This run uses the IHP SG13G2 PDK with a modified .lib file. The gates' delay, capacitance and power values were changed, so the results differ from those of the original IHP SG13G2. The other PDK files (.lef, .gds, wire RC) are unchanged.

<file path="src/rtl/timer_pkg.sv">
// Shared constants and state encoding for the timer controller slice.
package timer_pkg;

    localparam int unsigned CNT_W      = 4;
    localparam int unsigned EVENTS_MAX = 15;
    localparam int unsigned ST_W       = 2;

    typedef logic [ST_W-1:0] state_t;

    localparam logic [1:0] ST_IDLE = 2'd0;
    localparam logic [1:0] ST_RUN  = 2'd1;
    localparam logic [1:0] ST_HOLD = 2'd2;

endpackage

</file>
<file path="src/rtl/tick_prescaler.sv">
// Divide-by-PRESC_DIV tick generator with synchronous clear.
// Emits a registered one-cycle o_tick every PRESC_DIV clocks after a clear.
module tick_prescaler #(
    parameter int unsigned PRESC_DIV = 4
) (
    input  logic clk,
    input  logic rst_n,
    input  logic i_clr,
    output logic o_tick
);

    // wide enough for divide ratios up to 16
    localparam int unsigned DIV_W = 5;

    logic [DIV_W-1:0] r_cnt;
    logic             r_tick;

    always_ff @(posedge clk or negedge rst_n) begin
        if (!rst_n) begin
            r_cnt  <= '0;
            r_tick <= 1'b0;
        end else if (i_clr) begin
            r_cnt  <= '0;
            r_tick <= 1'b0;
        end else if (r_cnt == DIV_W'(PRESC_DIV - 1)) begin
            r_cnt  <= '0;
            r_tick <= 1'b1;
        end else begin
            r_cnt  <= r_cnt + DIV_W'(1);
            r_tick <= 1'b0;
        end
    end

    assign o_tick = r_tick;

endmodule

</file>
<file path="src/rtl/timer_ctrl_4.sv">
// Timer controller closing the count/compare loop around an external comparator.
// Optional tick prescaler enabled by defining TIMER_CTRL_4_PRESCALE_EN.
module timer_ctrl_4
    import timer_pkg::*;
#(
    parameter int unsigned PRESC_DIV = 4
) (
    input  logic             clk,
    input  logic             rst_n,
    input  logic             start,
    input  logic             stop,
    input  logic             reload,
    input  logic [CNT_W-1:0] target,
    input  logic             match,
    output logic [CNT_W-1:0] data_q,
    output logic [CNT_W-1:0] count_q,
    output logic             busy,
    output logic             done,
    output logic [CNT_W-1:0] events
);

    if (PRESC_DIV < 2 || PRESC_DIV > 16) begin : g_div_chk
        $error("PRESC_DIV must be within 2..16");
    end

    state_t           r_state;
    logic [CNT_W-1:0] r_data;
    logic [CNT_W-1:0] r_count;
    logic [CNT_W-1:0] r_events;
    logic             r_busy;
    logic             r_done;
    logic             r_reload;

    state_t           w_state_nx;
    logic [CNT_W-1:0] w_data_nx;
    logic [CNT_W-1:0] w_count_nx;
    logic [CNT_W-1:0] w_events_nx;
    logic             w_done_nx;
    logic             w_reload_nx;
    logic             w_tick;

`ifdef TIMER_CTRL_4_PRESCALE_EN
    // prescaler restarts on every start request and every stop
    logic w_presc_clr;
    assign w_presc_clr = start | stop;

    tick_prescaler #(
        .PRESC_DIV (PRESC_DIV)
    ) u_presc (
        .clk    (clk),
        .rst_n  (rst_n),
        .i_clr  (w_presc_clr),
        .o_tick (w_tick)
    );
`else
    assign w_tick = 1'b1;
`endif

    // Next-state and next-output logic; stop always beats start.
    always_comb begin
        w_state_nx  = r_state;
        w_data_nx   = r_data;
        w_count_nx  = r_count;
        w_events_nx = r_events;
        w_done_nx   = 1'b0;
        w_reload_nx = r_reload;

        case (r_state)
            ST_IDLE: begin
                if (start && !stop) begin
                    w_state_nx  = ST_RUN;
                    w_data_nx   = target;
                    w_count_nx  = '0;
                    w_events_nx = '0;
                    w_reload_nx = reload;
                end
            end
            ST_RUN: begin
                if (stop) begin
                    w_state_nx = ST_IDLE;
                    w_count_nx = '0;
                end else if (start) begin
                    w_data_nx   = target;
                    w_count_nx  = '0;
                    w_events_nx = '0;
                    w_reload_nx = reload;
                end else if (w_tick) begin
                    if (match) begin
                        w_done_nx = 1'b1;
                        if (r_events != CNT_W'(EVENTS_MAX)) begin
                            w_events_nx = r_events + CNT_W'(1);
                        end
                        if (r_reload) begin
                            w_count_nx = '0;
                        end else begin
                            w_state_nx = ST_HOLD;
                        end
                    end else begin
                        w_count_nx = r_count + CNT_W'(1);
                    end
                end
            end
            ST_HOLD: begin
                if (stop) begin
                    w_state_nx = ST_IDLE;
                    w_count_nx = '0;
                    w_data_nx  = '0;
                end else if (start) begin
                    w_state_nx  = ST_RUN;
                    w_data_nx   = target;
                    w_count_nx  = '0;
                    w_events_nx = '0;
                    w_reload_nx = reload;
                end
            end
            default: begin
                w_state_nx = ST_IDLE;
                w_count_nx = '0;
                w_data_nx  = '0;
            end
        endcase
    end

    always_ff @(posedge clk or negedge rst_n) begin
        if (!rst_n) begin
            r_state  <= ST_IDLE;
            r_data   <= '0;
            r_count  <= '0;
            r_events <= '0;
            r_busy   <= 1'b0;
            r_done   <= 1'b0;
            r_reload <= 1'b0;
        end else begin
            r_state  <= w_state_nx;
            r_data   <= w_data_nx;
            r_count  <= w_count_nx;
            r_events <= w_events_nx;
            r_busy   <= (w_state_nx == ST_RUN);
            r_done   <= w_done_nx;
            r_reload <= w_reload_nx;
        end
    end

    assign data_q  = r_data;
    assign count_q = r_count;
    assign events  = r_events;
    assign busy    = r_busy;
    assign done    = r_done;

endmodule

</file>
<file path="config.mk">
export PLATFORM = ihp-sg13g2
export DESIGN_NAME = timer_ctrl_4
export DESIGN_NICKNAME = d
export VERILOG_FILES = /design/src/rtl/timer_pkg.sv /design/src/rtl/tick_prescaler.sv /design/src/rtl/timer_ctrl_4.sv
export SDC_FILE = /design/constraint.sdc
export NUM_CORES = 1
export LEC_CHECK = 0
export BUFFER_PORTS_ARGS = -buffer_cell sg13g2_buf_2
export CORE_AREA = 25 25 88 91
export DETAILED_ROUTE_END_ITERATION = 10
export DIE_AREA = 0 0 113 116
export LIB_FILES = /design/modified/sg13g2_stdcell_typ_1p20V_25C.lib
export MAX_ROUTING_LAYER = Metal4
export PLACE_DENSITY_LB_ADDON = 0.08
export SLEW_MARGIN = 40
export SYNTH_ARGS = -nofsm -noshare
export SYNTH_HDL_FRONTEND = slang
export SYNTH_SLANG_ARGS = --single-unit
</file>
<file path="constraint.sdc">
create_clock -name clk -period 0.8 [get_ports clk]
set_clock_uncertainty 0.2 [all_clocks]
set_input_delay 0.16 -clock clk [delete_from_list [all_inputs] [get_ports clk]]
set_output_delay 0.16 -clock clk [all_outputs]
set_load 0.01 [all_outputs]
</file>
<file path="ihp-sg13g2_excerpts/config.mk">
# Excerpt of ihp-sg13g2/config.mk
# A value set with ?= is a default, which the design's own settings replace.
export DONT_USE_CELLS += \
sg13g2_lgcp_1 \
sg13g2_sighold \
sg13g2_slgcp_1 \
sg13g2_dfrbp_2
export MIN_ROUTING_LAYER    ?= Metal2
export MAX_ROUTING_LAYER    ?= Metal5
</file>
<file path="ihp-sg13g2_excerpts/tech.lef">
# Excerpt of ihp-sg13g2/lef/sg13g2_tech.lef
LAYER Metal1
  TYPE ROUTING ;
  DIRECTION HORIZONTAL ;
  PITCH 0.42 ;
  WIDTH 0.16 ;
END Metal1
LAYER Metal2
  TYPE ROUTING ;
  DIRECTION VERTICAL ;
  PITCH 0.48 ;
  WIDTH 0.20 ;
END Metal2
LAYER Metal3
  TYPE ROUTING ;
  DIRECTION HORIZONTAL ;
  PITCH 0.42 ;
  WIDTH 0.20 ;
END Metal3
LAYER Metal4
  TYPE ROUTING ;
  DIRECTION VERTICAL ;
  PITCH 0.48 ;
  WIDTH 0.20 ;
END Metal4
LAYER Metal5
  TYPE ROUTING ;
  DIRECTION HORIZONTAL ;
  PITCH 0.42 ;
  WIDTH 0.20 ;
END Metal5
# Excerpt of ihp-sg13g2/lef/sg13g2_stdcell.lef
SITE CoreSite
  CLASS CORE ;
  SIZE 0.48 BY 3.78 ;
END CoreSite
</file>
<file path="ihp-sg13g2_excerpts/setRC.tcl">
# Excerpt of ihp-sg13g2/setRC.tcl
# Resistance in kohm and capacitance in pF, per um of wire. Final timing uses extracted values instead.
set_layer_rc -layer Metal2 -resistance 2.53519E-03 -capacitance 1.69121E-04
set_layer_rc -layer Metal3 -resistance 1.54329E-03 -capacitance 1.82832E-04
set_layer_rc -layer Metal4 -resistance 6.31424E-04 -capacitance 1.66454E-04
set_layer_rc -layer Metal5 -resistance 6.84051E-04 -capacitance 8.57431E-05
set_wire_rc -signal -resistance 2.07259E-03 -capacitance 1.73072E-04
set_wire_rc -clock -resistance 2.48603E-03 -capacitance 1.44812E-04
</file>
<file path="ihp-sg13g2_excerpts/modified/cells.lib">
/* Modified .lib (not the original IHP SG13G2 values) */
/* An excerpt, not the whole library; the values are the modified ones that the flow read. It holds,
   for a selection of cell families, the type with the most total area after synthesis of the first
   run. Some cells of the worst setup path after layout of the first run are included. Delay tables
   are given for some arcs of that path, cut to the rows and columns near its slews and loads. Where
   several tables fit an arc's edges, the slowest sets its delay; tables that set no delay on this
   path are left out. Further tables are examples, with their first few index points only.
   Everything else is left out. */
/* /design/modified/sg13g2_stdcell_typ_1p20V_25C.lib (modified) */
library (sg13g2_stdcell_typ_1p20V_25C) {
  delay_model : table_lookup;
  capacitive_load_unit (1,pf);
  leakage_power_unit : "1pW";
  time_unit : "1ns";
  voltage_unit : "1V";
  nom_voltage : 1.2;
  power_lut_template (POWER_7x7ds1) {
    variable_1 : input_transition_time;
    variable_2 : total_output_net_capacitance;
  }
  lu_table_template (TIMING_DELAY_7x7ds1) {
    variable_1 : input_net_transition;
    variable_2 : total_output_net_capacitance;
  }
  power_lut_template (passive_POWER_7x1ds1) {
    variable_1 : input_transition_time;
  }
  cell (sg13g2_a21o_1) {
    area : 12.7008;
    cell_leakage_power : 281.767;
    pin (X) {
      direction : "output";
      function : "((A1*A2)+B1)";
      max_capacitance : 0.3;
    }
    pin (A1) {
      direction : "input";
      capacitance : 0.00192948;
    }
    pin (A2) {
      direction : "input";
      capacitance : 0.00199321;
    }
    pin (B1) {
      direction : "input";
      capacitance : 0.00186846;
    }
  }
  cell (sg13g2_a21oi_2) {
    area : 14.5152;
    pin (Y) {
      direction : "output";
      function : "!((A1*A2)+B1)";
      max_capacitance : 0.6;
      timing () {
        related_pin : "B1";
        timing_sense : negative_unate;
        timing_type : combinational;
        when : "(A1 * !A2)";
        cell_rise (TIMING_DELAY_7x7ds1) {
          index_1 ("0.0186, 0.0966, 0.174");
          index_2 ("0.001, 0.0468, 0.078");
          values ( \
            "0.0381892, 0.168338, 0.254345", \
            "0.0627516, 0.201812, 0.288041", \
            "0.0771105, 0.234018, 0.321249" \
          );
        }
        cell_fall (TIMING_DELAY_7x7ds1) {
          index_1 ("0.0186, 0.0966");
          index_2 ("0.001, 0.0468");
          values ( \
            "0.0190386, 0.0702143", \
            "0.0374893, 0.113989" \
          );
        }
      }
    }
    pin (A1) {
      direction : "input";
      capacitance : 0.00412726;
    }
    pin (A2) {
      direction : "input";
      capacitance : 0.004317;
    }
    pin (B1) {
      direction : "input";
      capacitance : 0.00400448;
    }
  }
  cell (sg13g2_and2_1) {
    area : 9.072;
    cell_leakage_power : 240.818;
    pin (X) {
      direction : "output";
      function : "(A*B)";
      max_capacitance : 0.3;
      timing () {
        related_pin : "A";
        timing_sense : positive_unate;
        timing_type : combinational;
        cell_rise (TIMING_DELAY_7x7ds1) {
          index_1 ("0.0186, 0.0966, 0.174");
          index_2 ("0.001, 0.0234, 0.039");
          values ( \
            "0.0417674, 0.0851017, 0.112635", \
            "0.0620469, 0.105994, 0.133479", \
            "0.0753549, 0.119823, 0.14745" \
          );
        }
      }
      internal_power () {
        related_pin : "B";
        rise_power (POWER_7x7ds1) {
          index_1 ("0.0186, 0.0966");
          index_2 ("0.001, 0.0234");
          values ( \
            "0.0154952, 0.0162933", \
            "0.0150064, 0.0157208" \
          );
        }
      }
    }
    pin (A) {
      direction : "input";
      capacitance : 0.00203405;
    }
    pin (B) {
      direction : "input";
      capacitance : 0.0020289;
    }
  }
  cell (sg13g2_buf_8) {
    area : 23.5872;
    cell_leakage_power : 692.69;
    pin (X) {
      direction : "output";
      function : "A";
      max_capacitance : 2.4;
    }
    pin (A) {
      direction : "input";
      capacitance : 0.00702394;
    }
  }
  cell (sg13g2_dfrbpq_1) {
    area : 48.9888;
    cell_leakage_power : 612.619;
    pin (Q) {
      direction : "output";
      function : "IQ";
      max_capacitance : 0.3;
      timing () {
        related_pin : "CLK";
        timing_sense : non_unate;
        timing_type : rising_edge;
        cell_fall (TIMING_DELAY_7x7ds1) {
          index_1 ("0.0186, 0.0966, 0.174");
          index_2 ("0.001, 0.0234");
          values ( \
            "0.0879424, 0.119197", \
            "0.10938, 0.140706", \
            "0.123791, 0.155101" \
          );
        }
      }
    }
    pin (CLK) {
      direction : "input";
      capacitance : 0.00191108;
      internal_power () {
        rise_power (passive_POWER_7x1ds1) {
          index_1 ("0.0186, 0.0966");
          values ( \
            "0.0167911, 0.016204" \
          );
        }
      }
    }
    pin (D) {
      direction : "input";
      capacitance : 0.000979538;
    }
    pin (RESET_B) {
      direction : "input";
      capacitance : 0.0035098;
    }
    ff (IQ,IQN) {
      clear : "RESET_B'";
      clocked_on : "CLK";
      next_state : "D";
    }
  }
  cell (sg13g2_dlygate4sd3_1) {
    area : 16.3296;
    pin (X) {
      direction : "output";
      function : "A";
      max_capacitance : 0.3;
      timing () {
        related_pin : "A";
        timing_sense : positive_unate;
        timing_type : combinational;
        cell_fall (TIMING_DELAY_7x7ds1) {
          index_1 ("0.0186, 0.0966");
          index_2 ("0.001, 0.0234, 0.039");
          values ( \
            "0.294323, 0.358383, 0.390751", \
            "0.329701, 0.393742, 0.425687" \
          );
        }
      }
    }
    pin (A) {
      direction : "input";
      capacitance : 0.00123143;
    }
  }
  cell (sg13g2_inv_1) {
    area : 5.4432;
    cell_leakage_power : 127.266;
    pin (Y) {
      direction : "output";
      function : "!(A)";
      max_capacitance : 0.3;
      timing () {
        related_pin : "A";
        timing_sense : negative_unate;
        timing_type : combinational;
        cell_rise (TIMING_DELAY_7x7ds1) {
          index_1 ("0.0186, 0.0966, 0.174");
          index_2 ("0.001, 0.0234, 0.039");
          values ( \
            "0.0176856, 0.0730113, 0.110198", \
            "0.0342567, 0.109546, 0.148214", \
            "0.042535, 0.138486, 0.181664" \
          );
        }
      }
    }
    pin (A) {
      direction : "input";
      capacitance : 0.00200722;
    }
  }
  cell (sg13g2_mux2_1) {
    area : 18.144;
    cell_leakage_power : 524.702;
    pin (X) {
      direction : "output";
      function : "(!S*A0)+(S*A1)";
      max_capacitance : 0.3;
      timing () {
        related_pin : "A0";
        timing_sense : positive_unate;
        timing_type : combinational;
        cell_rise (TIMING_DELAY_7x7ds1) {
          index_1 ("0.0186, 0.0966");
          index_2 ("0.001, 0.0234");
          values ( \
            "0.0528785, 0.100146", \
            "0.0766482, 0.124138" \
          );
        }
      }
      internal_power () {
        related_pin : "S";
        rise_power (POWER_7x7ds1) {
          index_1 ("0.0186, 0.0966");
          index_2 ("0.001, 0.0234");
          values ( \
            "0.0162474, 0.0169287", \
            "0.0160839, 0.0167306" \
          );
        }
      }
    }
    pin (A0) {
      direction : "input";
      capacitance : 0.0025303;
    }
    pin (A1) {
      direction : "input";
      capacitance : 0.002625;
    }
    pin (S) {
      direction : "input";
      capacitance : 0.00459578;
    }
  }
  cell (sg13g2_nand3b_1) {
    area : 12.7008;
    cell_leakage_power : 204.476;
    pin (Y) {
      direction : "output";
      function : "!(!A_N*B*C)";
      max_capacitance : 0.3;
      timing () {
        related_pin : "A_N";
        timing_sense : positive_unate;
        timing_type : combinational;
        cell_rise (TIMING_DELAY_7x7ds1) {
          index_1 ("0.0186, 0.0966");
          index_2 ("0.001, 0.0234");
          values ( \
            "0.0291012, 0.063335", \
            "0.0468239, 0.0813932" \
          );
        }
      }
    }
    pin (A_N) {
      direction : "input";
      capacitance : 0.00184472;
    }
    pin (B) {
      direction : "input";
      capacitance : 0.00246766;
    }
    pin (C) {
      direction : "input";
      capacitance : 0.00248157;
    }
  }
  cell (sg13g2_nor2_1) {
    area : 7.2576;
    cell_leakage_power : 86.2404;
    pin (Y) {
      direction : "output";
      function : "!(A+B)";
      max_capacitance : 0.3;
      timing () {
        related_pin : "A";
        timing_sense : negative_unate;
        timing_type : combinational;
        cell_rise (TIMING_DELAY_7x7ds1) {
          index_1 ("0.0186, 0.0966, 0.174");
          index_2 ("0.001, 0.0234, 0.039");
          values ( \
            "0.0255882, 0.105479, 0.160245", \
            "0.0400225, 0.124464, 0.179414", \
            "0.0478655, 0.14103, 0.19668" \
          );
        }
      }
    }
    pin (A) {
      direction : "input";
      capacitance : 0.00228051;
    }
    pin (B) {
      direction : "input";
      capacitance : 0.00218929;
    }
  }
  cell (sg13g2_o21ai_1) {
    area : 9.072;
    cell_leakage_power : 184.894;
    pin (Y) {
      direction : "output";
      function : "!((A1+A2)*B1)";
      max_capacitance : 0.3;
      timing () {
        related_pin : "A1";
        timing_sense : negative_unate;
        timing_type : combinational;
        cell_rise (TIMING_DELAY_7x7ds1) {
          index_1 ("0.0186, 0.0966, 0.174");
          index_2 ("0.001, 0.0234, 0.039");
          values ( \
            "0.0387681, 0.129704, 0.191971", \
            "0.055302, 0.148499, 0.21093", \
            "0.0660527, 0.164584, 0.227243" \
          );
        }
      }
    }
    pin (A1) {
      direction : "input";
      capacitance : 0.00242752;
    }
    pin (A2) {
      direction : "input";
      capacitance : 0.00240523;
    }
    pin (B1) {
      direction : "input";
      capacitance : 0.00231093;
    }
  }
  cell (sg13g2_or2_1) {
    area : 9.072;
    cell_leakage_power : 183.832;
    pin (X) {
      direction : "output";
      function : "(A+B)";
      max_capacitance : 0.3;
      timing () {
        related_pin : "A";
        timing_sense : positive_unate;
        timing_type : combinational;
        cell_rise (TIMING_DELAY_7x7ds1) {
          index_1 ("0.0186, 0.0966, 0.174");
          index_2 ("0.001, 0.0234");
          values ( \
            "0.032129, 0.0697344", \
            "0.0533123, 0.091216", \
            "0.0669733, 0.105372" \
          );
        }
      }
    }
    pin (A) {
      direction : "input";
      capacitance : 0.00167875;
    }
    pin (B) {
      direction : "input";
      capacitance : 0.00156204;
    }
  }
  cell (sg13g2_xor2_1) {
    area : 14.5152;
    cell_leakage_power : 393.66;
    pin (X) {
      direction : "output";
      function : "(A^B)";
      max_capacitance : 0.3;
      timing () {
        related_pin : "A";
        timing_sense : non_unate;
        timing_type : combinational;
        cell_rise (TIMING_DELAY_7x7ds1) {
          index_1 ("0.0186, 0.0966, 0.174");
          index_2 ("0.001, 0.0234, 0.039");
          values ( \
            "0.0411083, 0.133467, 0.196723", \
            "0.0611377, 0.156637, 0.220099", \
            "0.073395, 0.176141, 0.240134" \
          );
        }
      }
    }
    pin (A) {
      direction : "input";
      capacitance : 0.00379188;
    }
    pin (B) {
      direction : "input";
      capacitance : 0.0033895;
    }
  }
}
</file>
# results with the modified .lib
; ---- Yosys cells after proc, flatten, opt, wreduce, memory -nomap -nowiden
; Index checks and enable logic that the tools add are counted.
[word_totals]
register_bits = 17
inputBits = 10
word_cells = 68
[classes]
n_addsub = 2
eq_ne = 14
n_mux = 35
n_reduce_logical = 10
[op_table]
columns = operator, count
row1 = 4-bit two-way mux, 16
row2 = 4-bit one-hot mux with 3 select lines, 3
row3 = 2-bit two-way mux, 7
row4 = "2-bit inequality test, second input constant", 5
row5 = "3-bit inequality test, second input constant", 3
row6 = "4-bit by 1-bit adder with 4-bit output, second input constant", 2
row7 = 1-bit two-way mux, 7
row8 = 7-bit AND reduction, 1
row9 = 2-bit one-hot mux with 3 select lines, 1
row10 = "5-bit inequality test, second input constant", 1
row11 = "2-bit by 1-bit equality test with 1-bit output, second input constant", 2
row12 = "4-bit inequality test, second input constant", 1
row13 = 4-bit AND reduction, 1
row14 = 3-bit AND reduction, 1
row15 = 3-bit nonzero test, 1
row16 = "2-bit equality test, second input constant", 1
row17 = 2-bit zero test, 1
row18 = "2-bit by 1-bit inequality test with 1-bit output, second input constant", 1
row19 = 1-bit one-hot mux with 2 select lines, 1
row20 = 2-bit AND reduction, 1
row21 = 2-bit nonzero test, 1
row22 = 2-bit OR reduction, 1
row23 = 1-bit logical AND, 1
row24 = 1-bit zero test, 1

; ---- Longest topological paths before layout
; Gate-level depths: netlist of the first run.
[logic_depth]
depth_word = 6
depth_mapped = 5

; ---- Worst setup path before layout of the first run
; No wires, ideal clock.
[synth_path]
kind = input-to-reg
from = input port start
to = register r_count[0], in the netlist count_q[0]
setup_ns = 0.066
t_arrival_ns = 0.461
path_slack_ns = 0.073
cell_stages = 5
n_path_buf = 1
cell_sequence = buf_8 > nor2_2 > a22oi_1 > o21ai_1 > a21o_1
[synth_between]
elab_chain_cells = 3
word_cells_on_any_way = 8
classes_between = eq/ne (3) / mux (3) / reduce/logical (2)
[synth_rtl]
columns = item, line
row1 = "start, declared", timer_ctrl_4.sv:10  ; input logic start,
row2 = 4-bit two-way mux / 1-bit logical AND (equally long branches), "timer_ctrl_4.sv:82, timer_ctrl_4.sv:70"
row3 = 4-bit two-way mux / 2-bit inequality test (equally long branches), --
row4 = 4-bit one-hot mux with 3 select lines / 3-bit AND reduction (equally long branches), --
row5 = "end signal, assigned", timer_ctrl_4.sv:136  ; r_count <= w_count_nx;
row6 = "end, declared", timer_ctrl_4.sv:28  ; logic [CNT_W-1:0] r_count;
; Parallel ways exist; a longest one is shown, timed or not.
; A chain may end at the register's enable or synchronous reset.

; ---- Worst setup path in the final report of the first run
[layout_path]
from = register r_events[3], in the netlist events[3]
to = register r_events[3], in the netlist events[3]
[layout_between]
elab_chain_cells = 6
word_cells_on_any_way = 9
classes_between = add/sub (1) / eq/ne (2) / mux (5) / reduce/logical (1)
[layout_rtl]
columns = item, line
row1 = "start, declared", timer_ctrl_4.sv:29  ; logic [CNT_W-1:0] r_events;
row2 = "start signal, assigned", timer_ctrl_4.sv:137  ; r_events <= w_events_nx;
row3 = 4-bit by 1-bit adder with 4-bit output, timer_ctrl_4.sv:91  ; w_events_nx = r_events + CNT_W'(1);
row4 = 4-bit two-way mux, timer_ctrl_4.sv:90  ; if (r_events != CNT_W'(EVENTS_MAX)) begin
row5 = 4-bit two-way mux, timer_ctrl_4.sv:88  ; if (match) begin
row6 = 4-bit two-way mux, timer_ctrl_4.sv:82  ; end else if (start) begin
row7 = 4-bit two-way mux, timer_ctrl_4.sv:79  ; if (stop) begin
row8 = 4-bit one-hot mux with 3 select lines, timer_ctrl_4.sv:68  ; case (r_state)
; Parallel ways exist; a longest one is shown, timed or not. The select of a mux whose other input is x is not followed.

; ---- Use of the excerpt's cells after synthesis of the first run
[synth_cells_by_type]
columns = cell, count, total_area_um2
row1 = dfrbpq_1, 16, 783.8
row2 = mux2_1, 6, 108.9
row3 = and2_1, 7, 63.5
row4 = o21ai_1, 6, 54.4
row5 = a21o_1, 4, 50.8
row6 = nand3b_1, 4, 50.8
row7 = a21oi_2, 2, 29.0
row8 = nor2_1, 4, 29.0
row9 = xor2_1, 2, 29.0
row10 = buf_8, 1, 23.6
row11 = inv_1, 2, 10.9
row12 = or2_1, 1, 9.1
row13 = types not in the excerpt (13), 27, 263.1
row14 = total, 82, 1505.9

; ---- Slew, load and delay along the final worst setup path of the first run
; Loads are pin plus wire capacitance. Wire resistance can move a delay away from a plain table lookup.
[layout_path_start]
kind = reg-to-reg
launch_clk_at_ns = 0.1425
[layout_arcs]
columns = cell, pins, edges, input_wire_delay_ns, input_slew_ns, load_cap_pF, arc_delay_ns
row1 = dfrbpq_1, CLK to Q, rise to fall, 0.0000, 0.0370, 0.0129, 0.1095
row2 = dlygate4sd3_1, A to X, fall to fall, 0.0001, 0.0272, 0.0059, 0.3122
row3 = a21oi_2, B1 to Y, fall to rise, 0.0001, 0.0368, 0.0054, 0.0565
row4 = a21oi_2, B1 to Y, rise to fall, 0.0000, 0.0477, 0.0032, 0.0288
[layout_capture]
t_arrival_ns = 0.6498
t_required_ns = 0.6784
path_slack_ns = 0.0286

# results with the modified .lib
==> results of run 1 <==
[cell usage after synthesis (all sizes together)]
cell type / number
a21o: 4
a21oi: 7
a22oi: 1
and2: 7
buf: 1
dfrbpq: 16
inv: 3
mux2: 6
nand2: 4
nand2b: 5
nand3: 3
nand3b: 4
nand4: 2
nor2: 5
nor2b: 2
nor3: 3
o21ai: 6
or2: 1
xor2: 2
[flip-flops by register name, summed over array words and instances, names as in the netlist]
register	cells
r_state	2
events	4
r_reload	1
count_q	4
data_q	4
done	1
[worst paths after layout]
path | startpoint | to | slack (ns)
min in group asynchronous | rst_n | events[3]$_DFFE_PN0P_ | 0.08
setup / recovery | events[3]$_DFFE_PN0P_ | events[3]$_DFFE_PN0P_ | 0.03
hold reg to reg | r_state[1]$_DFF_PN0_ | r_state[1]$_DFF_PN0_ | 0
hold / removal | match | done$_DFF_PN0_ | -0.04
max in group asynchronous | rst_n | count_q[1]$_DFFE_PN0P_ | 0.31
setup reg to reg | events[3]$_DFFE_PN0P_ | events[3]$_DFFE_PN0P_ | 0.03
[power by group through the flow]
stage	clock [µW]	combinational [µW]	sequential [µW]
6_report	302	274	1770
5_1_grt	350	298	1770
4_1_cts	306	278	1770
3_5_place_dp	0	235	1780
3_3_place_gp	0	235	1780
2_1_floorplan	0	139	1790
[cells by family (layout without fill, tap and decap cells)]
family | after synthesis | count (layout)
and+or+nand+nor | 36 | 36
muxes | 6 | 6
buffers and inverters | 4 | 49
xor gates and xnor gates | 2 | 2
AOI/OAI and AO/OA | 18 | 18
DFF | 16 | 16
[area by class of cell]
class | instances | area [µm²] | area share (%)
clock buffers | 5 | 45.4 | 2.31
inverters | 3 | 21.8 | 1.11
multi-input cells | 62 | 677 | 34.4
flip-flops and latches | 16 | 784 | 39.9
repair buffers | 41 | 439 | 22.3
[metrics by stage]
step / instances / setup TNS [ns] / utilization, %
final: 127 / 0 / 49.0
after global routing: 127 / 0 / 49.0
after CTS: 127 / 0 / 49.0
after detailed placement: 111 / -0.0797 / 43.4
after global placement: 111 / 0 / 43.4
after floorplan: 82 / 0 / -
[layer usage]
metal	vias to the layer above	wire length, µm	GRT usage (%)
Metal5	-	0	-
Metal1	389	-	-
Metal2	303	1660	8.97
Metal4	0	20	0
Metal3	10	1260	5.21
[cell usage in the layout, fill, tap and decap left out]
cell           count
a21o_1             4
a21oi_1            5
a21oi_2            2
a22oi_1            1
and2_1             7
buf_1              7
buf_2             28
dfrbpq_1          16
dlygate4sd3_1     11
inv_1              2
inv_4              1
mux2_1             6
nand2_1            4
nand2b_1           4
nand2b_2           1
nand3_1            3
nand3b_1           4
nand4_1            2
nor2_1             4
nor2_2             1
nor2b_1            1
nor2b_2            1
nor3_1             2
nor3_2             1
o21ai_1            6
or2_1              1
xor2_1             2
[worst max-delay path, delay by kind of cell (launching register included)]
family	cells	cell delay, ns
buf+inv	1	0.31
flops	1	0.11
compound gates	2	0.09
==> out/qor.yml, run 1 <==
worst_setup_path:
  cp_max_fo: 4
  end_kind: "flop"
  path_cells: "dlygate4sd3_1 -> a21oi_2 -> a21oi_2"
  rr_worst_depth: 3
  crit_top_cell: "a21oi_2"
  cp.arrival_ns: 0.65
  cp-start-kind: "flop"
  required_ns: 0.68
  crit_type: "flop to flop"
  cpPeakStageDelay_ns: 0.31
  cp_slowest_cell: "dlygate4sd3_1"
power_and_ir_drop:
  sequentialPowerShare_pct: 75.4
  p_clk_share_pct: 12.9
  internal-power_uw: 2090
  p_leak_uw: 0.191
  total_power_uw: 2340
  switching_share_pct: 10.5
  combPwrFrac_pct: 11.7
  p_per_area_nw_per_um2: 1190
  ir_worst_vdd_mv: 11.8
  switchingPower_uw: 246
timing:
  drv_fanout: 0
  final_hold_viol_count: 2
  relSlewSlack_pct: 94.1
  finalCritPeriodShare_pct: 96.4
  slew_viol_final: 0
  worst_slack_ns: 0.0286
  fmax_mhz: 1300
  holdWs_ns: -0.0407
  setup_viol: 0
  tightest_slew_ns: 0.148
  period_needed_ns: 0.771
  rsz0062_at_grt: "false"
synth:
  synth_area_um2: 1510
  yosys_warnings: 1
  synthMuxAreaShare_pct: 7.23
  syn-mean-instance-area_um2: 18.4
  synth.top_cell.area_share_pct: 52.0
  ys_seq_area_share_pct: 52.0
  ys_types: 25
  syn_nets: 92
  synth-compound-area-share_pct: 12.6
  yosys.area_share.simple_pct: 23.1
  synth_area_leaders: "dfrbpq_1, mux2_1, and2_1"
  synthXorXnorAreaFrac_pct: 1.93
  synth_largest_area_cell: "dfrbpq_1"
  synth_seq_cells: 16
  synth_comb_area_leader: "simple AND/OR/NAND/NOR gates"
  syn_inst: 82
clock_tree:
  ctsResizeCount: 0
  cts_setup_buffers: 0
  cts_buffers: 5
  clockRootBuffer: "buf_2"
  cts_tree: "built"
  clkTransAtPathRegs_ns: 0.04
  clkSinkCount: 16
  htree_levels: 2
  clk_latency_ns: 0.14
  postCtsHoldBufs: 11
  clockBufferDepth: 2
drt:
  drc: 0
  ant_nets: 0
  dr_total_vias: 702
  vias_per_cell: 5.53
  post_drt_wl_per_cell_um: 23.1
  drtPass1Iterations: 4
  drt_iter0_drc: 49
  finalWirelength_um: 2940
global_route:
  grtUsageTotal_pct: 4.76
  grt_pass1_vias: 764
  grt_pass1_wl_um: 4820
  overflow: 0
  antenna_found_initial: 0
  grt_max_degree: 9
final_layout:
  fillers: 242
  final_cell_area_um2: 1970
  nets: 139
  drive_gt1_share_pct: 27.6
  areaGrowthSynthToFinish_pct: 30.6
  n_antenna_cell: 0
floorplan:
  initial_core_util_pct: 37.6
  taps: 0
  dieHeight_um: 116
  num_io_pins: 24
  die_w_um: 113
  core_area_um2: 4010
  die_area_um2: 13100
  rows: 17
status:
  violations: "negative hold slack"
  status: "complete, but fails checks"
place:
  dp_hpwl_um: 2210
  place_area_um2: 1740
  place.gp.congestion: 0.593
  pre_cts_slack_ns: -0.0213
  portBuffers: 23
job:
  cap_violations: 0
hold_path:
  hp-class: "input pin to flop"
  whs_path_depth: 3
Power figures use the tool's default switching activity.
==> run 2, diff against run 1 <==
--- a/config.mk
+++ b/config.mk
@@ -5,6 +5,7 @@
 export SDC_FILE = /design/constraint.sdc
 export NUM_CORES = 1
 export LEC_CHECK = 0
+export ABC_AREA = 1
 export BUFFER_PORTS_ARGS = -buffer_cell sg13g2_buf_2
 export CORE_AREA = 25 25 88 91
 export DETAILED_ROUTE_END_ITERATION = 10
# results with the modified .lib
==> run 2 against run 1 <==
  * The flow still finishes with violations (negative hold slack)
  * Synthesized cell count is 23% higher
  * Highest routed layer unchanged
  * Worst setup slack worse by 0.0093 ns
  * Sequential power hardly changed
  * Global-route usage is 0.24 points higher
==> out/qor.yml, run 2 <==
place:
  place.gp.congestion: 0.627
  place_area_um2: 1770
  dp_hpwl_um: 2340
  dp.cells: 126
  portBuffers: 23
  pre_cts_slack_ns: 0.0527
timing:
  rsz0062_at_grt: "false"
  final_hold_viol_count: 7
  finalCritPeriodShare_pct: 97.6
  setup_viol: 0
  fmax_mhz: 1280
  period_needed_ns: 0.781
  worst_slack_ns: 0.0193
  holdWs_ns: -0.0548
  tightest_slew_ns: 0.111
  drv_fanout: 0
  slew_viol_final: 0
  setup_tns_ns: 0
  relSlewSlack_pct: 95.6
hold_path:
  hp-class: "input pin to flop"
  whs_path_depth: 2
  hp-start: "start"
  min_to: "done$_DFF_PN0_"
synth:
  syn_inst: 101
  synth_largest_area_cell: "dfrbpq_1"
  synthTopCellsByCount: "nand2_1, dfrbpq_1, nand2_2"
  syn-mean-instance-area_um2: 15.3
  yosys_warnings: 1
  synth_area_um2: 1540
  synth-main-ff-cell: "dfrbpq_1"
  syn_nets: 111
  synth_seq_cells: 16
  synth.top_cell.area_share_pct: 50.8
  ys_types: 18
  ys_seq_area_share_pct: 50.8
  yosysMostFrequentCell: "nand2_1"
  synth_area_leaders: "dfrbpq_1, nand2_1, nand2_2"
final_layout:
  drive_gt1_share_pct: 30.4
  final_cell_mix: "buf_2, nand2_1, dlygate4sd3_1"
  final_cell_area_um2: 2090
  n_antenna_cell: 0
  nets: 160
  layoutNonFillerInstCount: 148
  layout_commonest_cell: "buf_2"
  areaGrowthSynthToFinish_pct: 35.5
power_and_ir_drop:
  p_per_area_nw_per_um2: 1140
  p_leak_uw: 0.180
  ir_worst_vdd_mv: 7.87
worst_setup_path:
  cp-start-kind: "input pin"
  r2r-start: "events[0]$_DFFE_PN0P_"
  cpPeakStageDelay_ns: 0.28
  end_kind: "async pin"
  r2r-end: "events[0]$_DFFE_PN0P_"
  path_cells: "dlygate4sd3_1 -> buf_2 -> buf_2"
  crit_type: "input pin to async pin"
  crit_top_cell: "buf_2"
  required_ns: 0.66
  cp_max_fo: 7
  cp.arrival_ns: 0.64
  cp_slowest_cell: "dlygate4sd3_1"
  rr_worst_depth: 3
  reg2reg_slack_ns: 0.05
drt:
  dr_wl_metal4_um: 9
  drt_iter0_drc: 41
  finalWirelength_um: 3170
  wl_metal3_um: 1530
  drtPass1Iterations: 4
  metal2_length_um: 1630
  dr_total_vias: 799
  post_drt_wl_per_cell_um: 21.4
  drc: 0
  vias_per_cell: 5.40
  ant_nets: 0
status:
  violations: "negative hold slack"
  status: "complete, but fails checks"
clock_tree:
  ctsResizeCount: 0
  cts_setup_buffers: 0
  clockRootBuffer: "buf_2"
  cts_buffers: 5
  clk_latency_ns: 0.14
  clkTransAtPathRegs_ns: 0.03
  clockBufferDepth: 2
  clkSinkCount: 16
  htree_levels: 2
  cts_tree: "built"
  postCtsHoldBufs: 16
global_route:
  grt_pass1_vias: 814
  antenna_found_initial: 0
  grt_max_degree: 9
  overflow: 0
  grtUsageTotal_pct: 5.00
  grt_pass1_wl_um: 5110
floorplan:
  num_io_pins: 24
  taps: 0
  rows: 17
  die_w_um: 113
  initial_core_util_pct: 38.5
  core_area_um2: 4010
  die_area_um2: 13100
  dieHeight_um: 116
job:
  cap_violations: 0
[run 2: changes by cell type in the layout (fill, tap and decap cells not counted), moves of 5 or more]
cell and delta:
buf_1 -6, nand2_1 +18, nand2_2 +11, dlygate4sd3_1 +6, and2_1 -7, nand3_1 +7
a21oi_1 -5, mux2_1 -5
[run 2: worst max-delay path by stage]
stage          depth (start not counted)  slack [ns]                     end   from
2_1_floorplan                          8        0.18   events[0]$_DFFE_PN0P_   stop
3_3_place_gp                           6        0.05  count_q[1]$_DFFE_PN0P_  start
3_5_place_dp                           8        0.05   events[0]$_DFFE_PN0P_  start
4_1_cts                                3        0.02   events[2]$_DFFE_PN0P_  rst_n
5_1_grt                                3        0.02   events[2]$_DFFE_PN0P_  rst_n
6_report                               3        0.02   events[2]$_DFFE_PN0P_  rst_n
[run 2: critical path, delay by kind of cell]
kind	cells	cell delay, ns
buffers and inverters	3	0.48
[run 2: per-stage QoR]
step                      power, µW  utilization (%)  hold slack, ns
final                          2390             52.1         -0.0548
after global routing           2470             52.1         -0.0654
after CTS                      2390             51.7         -0.0630
after detailed placement       2020             44.1         -0.0514
after global placement         2020             44.1         -0.0546
after floorplan                1920                -         -0.0468
[run 2: final cells by class]
class | count | area [µm²]
fill | 242 | 1920
inverter | 9 | 65.3
clock buffer | 5 | 45.4
multi-input combinational | 76 | 693
timing repair buffer | 42 | 503
sequential | 16 | 784
[run 2: power breakdown]
| part | switching (µW) | total (µW) | internal [µW] |
|---|---|---|---|
| Combinational | 106 | 315 | 209 |
| Clock | 138 | 294 | 156 |
| Sequential | 27.4 | 1780 | 1750 |
[run 2: layer usage]
| layer | up-vias | share of wire, % | GRT usage, % |
|---|---|---|---|
| Metal3 | 2 | 48 | 6.19 |
| Metal2 | 362 | 52 | 8.51 |
| Metal4 | 0 | 0.28 | 0 |
| Metal5 | - | 0 | - |
| Metal1 | 435 | - | - |
[run 2: cells by family after synthesis]
family / synth area share, %
multiplexers: 1.18
AO/OA/AOI/OAI: 5.88
AND/OR/NAND/NOR: 34.1
flip-flops: 50.8
XOR/XNOR: 3.76
buffers and inverters: 4.24
